## src/rtl/pc_sequencer.sv

```systemverilog
// Fetch-stage PC controller: owns the fetch PC, buffers redirects that arrive while stalled,
// and tags each fetch with address-error and branch-delay-slot information for CP0.
module pc_sequencer #(
    parameter logic [31:0] RESET_PC   = 32'h0000_3000,
    parameter logic [31:0] HANDLER_PC = 32'h0000_4180,
    parameter logic [31:0] TEXT_LO    = 32'h0000_3000,
    parameter logic [31:0] TEXT_HI    = 32'h0000_6ffc,
    parameter logic [4:0]  EXC_ADEL   = 5'd4
) (
    input  logic        clk,
    input  logic        reset,
    input  logic        stall,
    input  logic        redirect,
    input  logic [31:0] redirect_target,
    input  logic        f_is_branch,
    input  logic        exc_req,
    input  logic        eret_req,
    input  logic [31:0] epc,
    output logic [31:0] pc,
    output logic        f_valid,
    output logic        f_bd,
    output logic        f_exc,
    output logic [4:0]  f_exc_code
);

    typedef enum logic [0:0] {StRun, StHold} state_e;

    state_e      state;
    logic [31:0] pend_target;
    logic        pend_valid;
    logic        addr_err;

    // A buffered redirect exists exactly while the FSM sits in HOLD.
    assign pend_valid = (state == StHold);

    always_ff @(posedge clk) begin
        if (reset) begin
            pc          <= RESET_PC;
            state       <= StRun;
            pend_target <= '0;
            f_bd        <= 1'b0;
            f_valid     <= 1'b0;
        end else if (exc_req) begin
            pc          <= HANDLER_PC;
            state       <= StRun;
            pend_target <= '0;
            f_bd        <= 1'b0;
            f_valid     <= 1'b1;
        end else if (eret_req) begin
            pc          <= epc;
            state       <= StRun;
            pend_target <= '0;
            f_bd        <= 1'b0;
            f_valid     <= 1'b1;
        end else if (stall) begin
            // pc, f_bd and f_valid hold; a newer redirect replaces any older buffered one.
            if (redirect) begin
                pend_target <= redirect_target;
                state       <= StHold;
            end
        end else begin
            f_bd    <= f_is_branch;
            f_valid <= 1'b1;
            state   <= StRun;
            if (redirect) begin
                pc <= redirect_target;
            end else if (pend_valid) begin
                pc <= pend_target;
            end else begin
                pc <= pc + 32'd4;
            end
        end
    end

    // Out-of-range or misaligned PCs are fetched anyway and flagged; CP0 handles the trap.
    assign addr_err   = (pc < TEXT_LO) || (pc > TEXT_HI) || (pc[1:0] != 2'b00);
    assign f_exc      = f_valid && addr_err;
    assign f_exc_code = f_exc ? EXC_ADEL : 5'd0;

endmodule

```

## config.mk

```make
export PLATFORM = ihp-sg13g2
export DESIGN_NAME = pc_sequencer
export DESIGN_NICKNAME = d
export VERILOG_FILES = /design/src/rtl/pc_sequencer.sv
export SDC_FILE = /design/constraint.sdc
export NUM_CORES = 1
export LEC_CHECK = 0
export BUFFER_PORTS_ARGS = -buffer_cell sg13g2_buf_2
export CORE_ASPECT_RATIO = 1.4
export CORE_MARGIN = 22
export CORE_UTILIZATION = 35
export CTS_BUF_LIST = sg13g2_buf_4
export DETAILED_ROUTE_END_ITERATION = 8
export SYNTH_ARGS = -nofsm -noshare
export SYNTH_HDL_FRONTEND = slang
export SYNTH_SLANG_ARGS = --single-unit
```

## constraint.sdc

```tcl
create_clock -name clk -period 3.36 [get_ports clk]
set_input_delay 0.336 -clock clk [delete_from_list [all_inputs] [get_ports clk]]
set_output_delay 0.336 -clock clk [all_outputs]
set_load 0.02 [all_outputs]
```

==> results of run 1 <==
-- layout make-up --
class                   instances  area (sq um)
multi-input cells             410          4010
fillers                      1448         12400
tie cells                      71           515
clock inverters                13          70.8
clock buffers                  17           247
inverters                      26           142
flip-flops and latches         67          3280
repair buffers                156          1320
-- per-layer routing --
layer | part of all wire | track usage | routed length (um)
Metal2 | 0.52 | 0.203 | 11000
Metal3 | 0.44 | 0.115 | 9290
Metal4 | 0.038 | 0 | 812
Metal5 | 0.0039 | 0 | 82
-- per-stage QoR --
step	cells	power, uW	util	cell area [sq um]	setup WS (ns)
5_1_grt	760	1800	0.435	9590	1.38
2_1_floorplan	627	1250	-	8420	2.01
4_1_cts	760	1750	0.435	9590	1.52
3_3_place_gp	730	1340	0.421	9270	1.79
3_5_place_dp	730	1340	0.421	9270	1.76
6_report	760	1740	0.435	9590	1.61
-- critical path: stages, from the launching register on --
cell and delay [ns]:
dfrbpq_1 0.23, nor4_1 0.19, nand2_1 0.10, nor4_1 0.18, nand4_1 0.19, and2_1 0.13, buf_2 0.10
-- where the power goes --
group	internal [uW]	switching, uW
Clock	196	208
Sequential	1100	21.5
Combinational	79.1	128
Total	1380	358
-- synthesized netlist by cell type, drive strengths merged (7+ instances only) --
master | instances | area (sq um)
dfrbpq | 67 | 3280
nand3 | 18 | 163
a21oi | 64 | 581
nor2 | 17 | 123
inv | 26 | 142
a221oi | 29 | 421
nand2b | 11 | 99.8
nand4 | 12 | 131
and2 | 13 | 118
nand3b | 8 | 102
o21ai | 54 | 490
xnor2 | 10 | 145
xor2 | 8 | 116
buf | 53 | 470
nand2 | 95 | 693
a22oi | 7 | 75.9
and4 | 7 | 103
nor2b | 11 | 99.8
nor4 | 12 | 142
nor3 | 14 | 134
-- how the worst max path moves through the flow --
stage                        start             end  slack [ns]  depth (start not counted)
after CTS                   pc[26]   f_exc_code[2]        1.52                          6
final                       pc[26]   f_exc_code[2]        1.61                          6
after global routing        pc[26]   f_exc_code[2]        1.38                          6
after global placement    eret_req  pend_target[6]        1.79                          7
after detailed placement  eret_req  pend_target[5]        1.76                          7
after floorplan             pc[12]          pc[31]        2.01                          6
-- cells by family (layout without fill, tap and decap cells) --
group / Yosys count / count (layout)
XOR/XNOR: 18 / 18
other: 2 / 71
flip-flops: 67 / 67
buffers and inverters: 79 / 212
AO/OA/AOI/OAI: 157 / 157
AND/OR/NAND/NOR: 229 / 229
multiplexers: 6 / 6
-- state kept, by name (all words and copies together), names as in the netlist --
signal and flops:
pend_target 32, f_bd 1, f_valid 1, pend_valid 1
pc 32
==> impl_results.md, run 1 <==
* Power density of the placed cells at 181 mW/mm^2
* Largest family of logic cells by synthesized area: simple AND/OR/NAND/NOR gates
* Reg-to-reg startpoint: pc[2]
* Total number of vias at 4568
* CORE AREA at 0.0220 sq mm
* Die H at 222 um
* Final hold violation count at 0
* First-pass DRT Iterations at 4
* Clock Latency Late Sink at 0.30 ns
* RSZ-0062 raised after global routing: no
* Synthesized area per cell at 14.2 sq um
* I/O pin cnt at 111
* First-pass GRT wire length at 32.1 mm
* HP Start: redirect_target[0]
* Max-fanout violation count at 1
* Routed WL at 21.2 mm
* Die footprint at 0.0380 sq mm
* CTS tree: done
* Setup repair bufs after CTS at 0
* WL per Instance at 27.9 um
* Min cycle time layout at 1.75 ns
* Post-Route Setup TNS at 0 ns
* Worst vdd ir at 3110 uV
* Worst slew margin at 0.862
* Mapped Area at 0.00791 sq mm
* Root Driver: buf_4
* Main flop type after synthesis: dfrbpq_1
* Setup Skew at 0.00489 ns
* Total Routing Usage GR at 0.0770
* Simple logic cell fraction of the synthesized area at 0.257
* Iteration-0 DRC Markers at 285
* Reg2Reg Depth at 6
* Tightest Pin Transition at 0.347 ns
* Max cap viols at 0
* WP data arrival at 1.41 ns
* Sequential share of the synthesized area at 0.415
* Commonest non-fill, non-tap cell in the layout: buf_2
* Count of input and output buffers at 106
* Worst hold path depth at 3
* Crit Reg-Reg Endpoint: pc[23]
* Vias in the first global route at 4561
* TritonCTS Buffers at 17
* Setup violations, final at 0
* Maximum number of pins on one net before global-route repair at 17
* DRC errors left at 0
* Final worst path period share at 0.521
* Syn. warnings at 1
* Site row count at 46
* FMAX at 571 MHz
* Hold Path Class: in2reg
* Sink Count at 67
* Die W at 171 um
* Nets at 820
* Seq cells post-synth at 67
* Longest Clk Path Bufs at 2
* N_diodes at 0
* XOR/XNOR Fraction of Synth Area at 0.0330
* WHS at 0.218 ns
* Well Taps at 0
* DP Wirelength at 17.4 mm
* R2R setup slack at 1.81 ns
* Synth cell types at 36
* Global placement routability congestion at 0.521
* Failing checks: max-fanout violations
* Static leakage at 0.797 uW
* Status: finished, violations left
* Mux cell area share after synthesis at 0.0138
* Commonest cells after routing, fill and taps aside: 106 x buf_2, 94 x nand2_1, 67 x dfrbpq_1, 67 x tiehi, 64 x a21oi_1
* Cells after Synth at 558
* Post-route antenna net violation count at 0
* Reg clk slew, reported paths at 0.05 ns
* Largest fanout on the critical path at 6
* Initial Util at 0.359
* Crit path required time at 3.02 ns
* Final slew viol count at 0
* Crit start category: flip-flop
* Hold Path Sink: pend_target[0]
* CTS H-tree lvls at 4
* Complex-gate fraction of the synthesized area at 0.203
* GRT overflow at 0
* Antenna violations before repair at 0
* Area growth, synth to finish at 21.1%
* Routed vias/inst at 6.01
* Worst setup EP type: output port
* Post-cts sizing count at 0
* CP Class: reg2out
* # hold bufs at CTS at 0
* Share of post-route cells with drive strength above 1 at 0.170
(Power assumes the default switching activity.)
==> inputs of run 2 (changes only) <==
==> constraint.sdc (replaced) <==
create_clock -name clk -period 1.8 [get_ports clk]
set_input_delay 0.18 -clock clk [delete_from_list [all_inputs] [get_ports clk]]
set_output_delay 0.18 -clock clk [all_outputs]
set_load 0.02 [all_outputs]
==> run 2 against run 1 <==
Net effect: the flow still finishes with violations (max-fanout violations); combinational power up 89%; sequential share of layout area is 0.32 points lower; highest routed layer is now Metal4; sequential cell count stayed put; via count grew 0.18%; critical path type unchanged; critical path depth unchanged; non-clock buffer count grew 9; utilization grew 0.41 points.
==> impl_results.md, run 2 (synthesis gave the netlist of run 1 again) <==
* Static leakage at 0.797 uW (about the same)
* Power density of the placed cells at 335 mW/mm^2 (+85%)
* Final WS setup at 0.204 ns (-1.41 ns)
* Placed cell areas at 0.00935 sq mm (+0.86%)
* Vias in the first global route at 4577 (+0.35%)
* Core Util, Final at 0.439 (+0.00412)
* Failing checks: max-fanout violations
* WL per Instance at 27.3 um (-2.2%)
* Iteration-0 DRC Markers at 214 (-25%)
* Crit start category: flip-flop
* Tightest Pin Transition at 0.428 ns (+0.0808 ns)
* Largest registers: pc: 32 flops, pend_target: 32 flops
* Area growth, synth to finish at 22.3%
* Worst Setup SP: pc[26]
* Maximum number of pins on one net before global-route repair at 17 (unchanged)
* CP Class: reg2out
* R2R setup slack at 0.28 ns (-1.53 ns)
* Worst setup slack after placement at 0.321 ns (-1.44 ns)
* Global placement routability congestion at 0.519 (-0.46%)
* Worst slew margin at 0.829 (-0.0322)
* Post-Route Setup TNS at 0 ns (unchanged)
* Total number of vias at 4576 (+0.18%)
* Final hold violation count at 0 (unchanged)
* Post-route antenna net violation count at 0 (unchanged)
* Sink Count at 67 (unchanged)
* WP data arrival at 1.42 ns (about the same)
* Wire length on Metal2 at 10.9 mm (-1.4%)
* Largest fanout on the critical path at 6 (unchanged)
* Clock Latency Late Sink at 0.30 ns (about the same)
* N_diodes at 0 (unchanged)
* Reg-to-reg startpoint: pc[2]
* WHS at 0.0621 ns (-0.156 ns)
* Routed WL at 21.0 mm (-1.0%)
* Setup violations, final at 0 (unchanged)
* CTS H-tree lvls at 4 (unchanged)
* Die footprint at 0.0380 sq mm (unchanged)
* Min cycle time layout at 1.60 ns
* First-pass GRT wire length at 31.4 mm (-2.2%)
* Setup Skew at 0.00829 ns (+0.00340 ns)
* Metal4 wire length at 788 um (-3.0%)
* Reg clk slew, reported paths at 0.05 ns (about the same)
* Setup repair bufs after CTS at 0 (unchanged)
* Routed vias/inst at 5.95 (-1.0%)
* Post-route cell area at 0.00968 sq mm (+0.95%)
* Die W at 171 um (unchanged)
* Die H at 222 um (unchanged)
* Worst setup endpoint: f_exc_code[2]
* Site row count at 46 (unchanged)
* Final worst path period share at 0.887
* Root Driver: buf_4
* Status: finished, violations left
* Antenna violations before repair at 0 (unchanged)
* DR WL Metal3 at 9.33 mm (+0.50%)
* CTS tree: done
* Share of post-route cells with drive strength above 1 at 0.176 (+0.00582)
* Reg2Reg Depth at 6 (unchanged)
* TritonCTS Buffers at 17 (unchanged)
* I/O pin cnt at 111 (unchanged)
* RSZ-0062 raised after global routing: no
* Count of input and output buffers at 106 (unchanged)
* Longest Clk Path Bufs at 2 (unchanged)
* Final slew viol count at 0 (unchanged)
* Max-fanout violation count at 1 (unchanged)
* Commonest non-fill, non-tap cell in the layout: buf_2
* Worst setup EP type: output port
* Worst vdd ir at 6400 uV (+110%)
* Commonest cells after routing, fill and taps aside: 110 x buf_2, 94 x nand2_1, 67 x dfrbpq_1, 67 x tiehi, 64 x a21oi_1
* First-pass DRT Iterations at 5 (+1)
* DP Wirelength at 17.1 mm (-1.8%)
* GRT overflow at 0 (unchanged)
* Crit path required time at 1.62 ns (-1.40 ns)
* FMAX at 626 MHz
* CORE AREA at 0.0220 sq mm (unchanged)
* Initial Util at 0.359 (unchanged)
* Nets at 829 (+1.1%)
* Total Routing Usage GR at 0.0755 (-0.00147)
* Crit Reg-Reg Endpoint: pc[28]
* DRC errors left at 0 (unchanged)
* Well Taps at 0 (unchanged)
* Max cap viols at 0 (unchanged)
* Hold Path Class: in2reg
==> run 2: changes by cell type in the layout (fill, tap and decap cells not counted) <==
cell    previous run  this run
nor4_2             1         2
buf_2            106       110
nor4_1            11        10
buf_4             17        18
buf_1             50        54
==> run 2: what timing repair did <==
action,CTS,global route
gates resized for setup,0,1
setup endpoints to repair,0,2
hold buffers,0,0
==> run 2: final cells by class <==
| type | count | area (sq um) |
|---|---|---|
| clock buffers | 17 | 247 |
| fillers | 1420 | 12400 |
| multi-input cells | 410 | 4020 |
| clock inverters | 13 | 70.8 |
| inverters | 26 | 142 |
| repair buffers | 165 | 1400 |
| tie cells | 71 | 515 |
| flip-flops and latches | 67 | 3280 |
==> run 2: metal layers <==
layer | global-route usage | part of all wire
Metal3 | 0.116 | 0.44
Metal2 | 0.195 | 0.52
Metal4 | 0.000239 | 0.038
Metal5 | 0 | 0
==> run 2: worst min-delay path by stage <==
stage,endpoint,depth (start not counted),from
2_1_floorplan,pend_target[2],2,pend_target[2]
3_3_place_gp,pend_target[2],2,pend_target[2]
5_1_grt,pend_target[6],3,redirect_target[6]
3_5_place_dp,pend_target[18],2,pend_target[18]
4_1_cts,pend_target[26],3,redirect_target[26]
6_report,pend_target[26],3,redirect_target[26]
==> run 2: critical path: stages, from the launching register on <==
cell      delay, ns
dfrbpq_1       0.24
nor4_1         0.19
nand2_1        0.12
nor4_2         0.14
nand4_1        0.20
and2_1         0.13
buf_2          0.10
==> run 2: report_power, final <==
part           switching, uW  internal [uW]  total [uW]
clock                    386            365         752
sequential              38.8           2060        2100
combinational            240            152         392
total                    664           2580        3240
==> run 2: stage by stage <==
| step | total power (uW) | std cells |
|---|---|---|
| finish | 3240 | 769 |
| global route | 3370 | 769 |
| CTS | 3260 | 769 |
| detailed placement | 2510 | 739 |
| global placement | 2510 | 739 |
| floorplan | 2340 | 627 |
==> inputs of run 3 (changes only) <==
--- a/config.mk
+++ b/config.mk
@@ -8,7 +8,7 @@
 export BUFFER_PORTS_ARGS = -buffer_cell sg13g2_buf_2
 export CORE_ASPECT_RATIO = 1.4
 export CORE_MARGIN = 22
-export CORE_UTILIZATION = 35
+export CORE_UTILIZATION = 30
 export CTS_BUF_LIST = sg13g2_buf_4
 export DETAILED_ROUTE_END_ITERATION = 8
 export SYNTH_ARGS = -nofsm -noshare
==> run 3 against run 2 <==
Net effect: the flow still finishes with violations (max-fanout violations); fmax increased by 4.2%; first-iteration DRC count up 28%; non-clock buffer count is 3 lower; largest cell class unchanged; highest routed layer unchanged.
==> impl_results.md, run 3 (synthesis gave the netlist of run 1 again) <==
* Clock share of power at 0.232 (about the same)
* Maximum number of pins on one net before global-route repair at 17 (unchanged)
* DP Wirelength at 18.2 mm (+6.2%)
* WL per Instance at 28.7 um (+5.1%)
* I/O pin cnt at 111 (unchanged)
* Comb pwr share at 0.120 (about the same)
* Setup violations, final at 0 (unchanged)
* Vias in the first global route at 4376 (-4.4%)
* Longest Clk Path Bufs at 2 (unchanged)
* TritonCTS Buffers at 17 (unchanged)
* RSZ-0062 raised after global routing: no
* CORE AREA at 0.0259 sq mm (+17%)
* Initial Util at 0.306 (-0.0531)
* Post-cts sizing count at 0 (unchanged)
* Core Util, Final at 0.373 (-0.0665)
* Min cycle time layout at 1.53 ns (-0.0650 ns)
* Final worst path period share at 0.851 (-0.0361)
* Sink Count at 67 (unchanged)
* Routed vias/inst at 5.88 (-1.1%)
* Setup Skew at 0.00888 ns (+0.000587 ns)
* Largest registers: pc: 32 flops, pend_target: 32 flops
* R2R setup slack at 0.28 ns (about the same)
* Sw Share at 0.205 (+0.000612)
* Total Routing Usage GR at 0.0687 (-0.00685)
* Clock Latency Late Sink at 0.30 ns (about the same)
* Static leakage at 1.03 uW (+29%)
* Placed cell areas at 0.00932 sq mm (-0.33%)
* Setup repair bufs after CTS at 0 (unchanged)
* Crit path required time at 1.62 ns (about the same)
* Reg power frac at 0.648 (about the same)
* CP Class: reg2out
* # hold bufs at CTS at 0 (unchanged)
* Post-route antenna net violation count at 0 (unchanged)
* Commonest non-fill, non-tap cell in the layout: buf_2
* Area growth, synth to finish at 21.8%
* Antenna violations before repair at 0 (unchanged)
* DRC errors left at 0 (unchanged)
* Status: finished, violations left
* First-pass DRT Iterations at 5 (unchanged)
* Worst setup EP type: output port
* Reg clk slew, reported paths at 0.04 ns (about the same)
* Largest fanout on the critical path at 5 (-1)
* P_sw at 666 uW (+0.29%)
* Site row count at 50 (+8.7%)
* Internal power at 2580 uW (about the same)
* Post-Route Setup TNS at 0 ns (unchanged)
* Iteration-0 DRC Markers at 273 (+28%)
* Routed WL at 22.0 mm (+4.7%)
* Die footprint at 0.0428 sq mm (+13%)
* Tightest Pin Transition at 0.325 ns (-0.103 ns)
* Total number of vias at 4507 (-1.5%)
* Worst slew margin at 0.870 (+0.0409)
* Share of post-route cells with drive strength above 1 at 0.172 (-0.00323)
* Die H at 236 um (+6.4%)
* CTS H-tree lvls at 4 (unchanged)
* Post-layout power at 3240 uW (about the same)
* First-pass GRT wire length at 32.0 mm (+1.9%)
* Global placement routability congestion at 0.532 (+2.5%)
* Root Driver: buf_4
* Post-route cell area at 0.00964 sq mm (-0.43%)
* Critical path's most frequent cell: nor4_1
* Max cap viols at 0 (unchanged)
* Nets at 826 (-0.36%)
* Failing checks: max-fanout violations
* Well Taps at 0 (unchanged)
* Hold Path Class: in2reg
* Final slew viol count at 0 (unchanged)
* WP data arrival at 1.35 ns (-0.07 ns)
* CTS tree: done
* Max-fanout violation count at 1 (unchanged)
* FMAX at 653 MHz (+4.2%)
* Count of input and output buffers at 106 (unchanged)
* Slowest cell on crit path: dfrbpq_1
* Slowest stage delay, CP at 0.26 ns (+0.02 ns)
* Worst vdd ir at 8520 uV (+33%)
* Crit start category: flip-flop
* N_diodes at 0 (unchanged)
* WHS at 0.0623 ns (+0.000202 ns)
* GRT overflow at 0 (unchanged)
* Final hold violation count at 0 (unchanged)
* Die W at 181 um (+6.0%)
* Commonest cells after routing, fill and taps aside: 109 x buf_2, 94 x nand2_1, 67 x dfrbpq_1, 67 x tiehi, 64 x a21oi_1
* Worst path cell trace: nor4_1, nand2_1, nor4_1, nand4_1, and2_1, buf_2
* Power density of the placed cells at 337 mW/mm^2 (+0.42%)
==> run 3: cell count changes in the layout (fill, tap and decap cells not counted) <==
cell    previous run  this run
buf_4             18        17
nor4_2             2         1
buf_1             54        53
buf_2            110       109
nor4_1            10        11
==> run 3: per-layer routing <==
metal	up-vias	share of wire	wire (um)	GRT usage
Metal1	2344	-	-	-
Metal4	0	0.033	724	0.000321
Metal2	2057	0.54	12000	0.184
Metal3	106	0.42	9290	0.101
Metal5	-	0	0	0
==> run 3: metrics by stage <==
| stage | instances | setup WS, ns |
|---|---|---|
| final | 766 | 0.269 |
| after global routing | 766 | 0.100 |
| after CTS | 766 | 0.230 |
| after detailed placement | 736 | 0.302 |
| after global placement | 736 | 0.345 |
| after floorplan | 627 | 0.450 |
==> run 3: worst paths after layout <==
kind / startpoint / end / depth (start not counted)
worst min-delay path: redirect_target[1] / pend_target[1] / 3
worst max-delay path: pc[15] / f_exc_code[2] / 6
worst max register to register: pc[2] / pc[22] / 6
worst min register to register: pend_target[31] / pend_target[31] / 2
==> run 3: critical path: cells and delay by family (launching register included) <==
family / cells / cell delay, ns
flip-flops: 1 / 0.26
AND/OR/NAND/NOR: 5 / 0.71
buffers and inverters: 1 / 0.10
==> run 3: cell type report <==
type | count | area (sq um)
clock inverters | 13 | 70.8
multi-input cells | 410 | 4010
clock buffers | 17 | 247
flip-flops and latches | 67 | 3280
repair buffers | 162 | 1370
tie cells | 71 | 515
inverters | 26 | 142
fillers | 1752 | 16200
==> run 3: power by group through the flow <==
| stage | Clock [uW] | Combinational (uW) | Sequential (uW) |
|---|---|---|---|
| final | 753 | 389 | 2100 |
| after CTS | 763 | 391 | 2100 |
| after global routing | 830 | 432 | 2100 |
| after floorplan | 0 | 207 | 2130 |
| after global placement | 0 | 390 | 2120 |
| after detailed placement | 0 | 389 | 2130 |
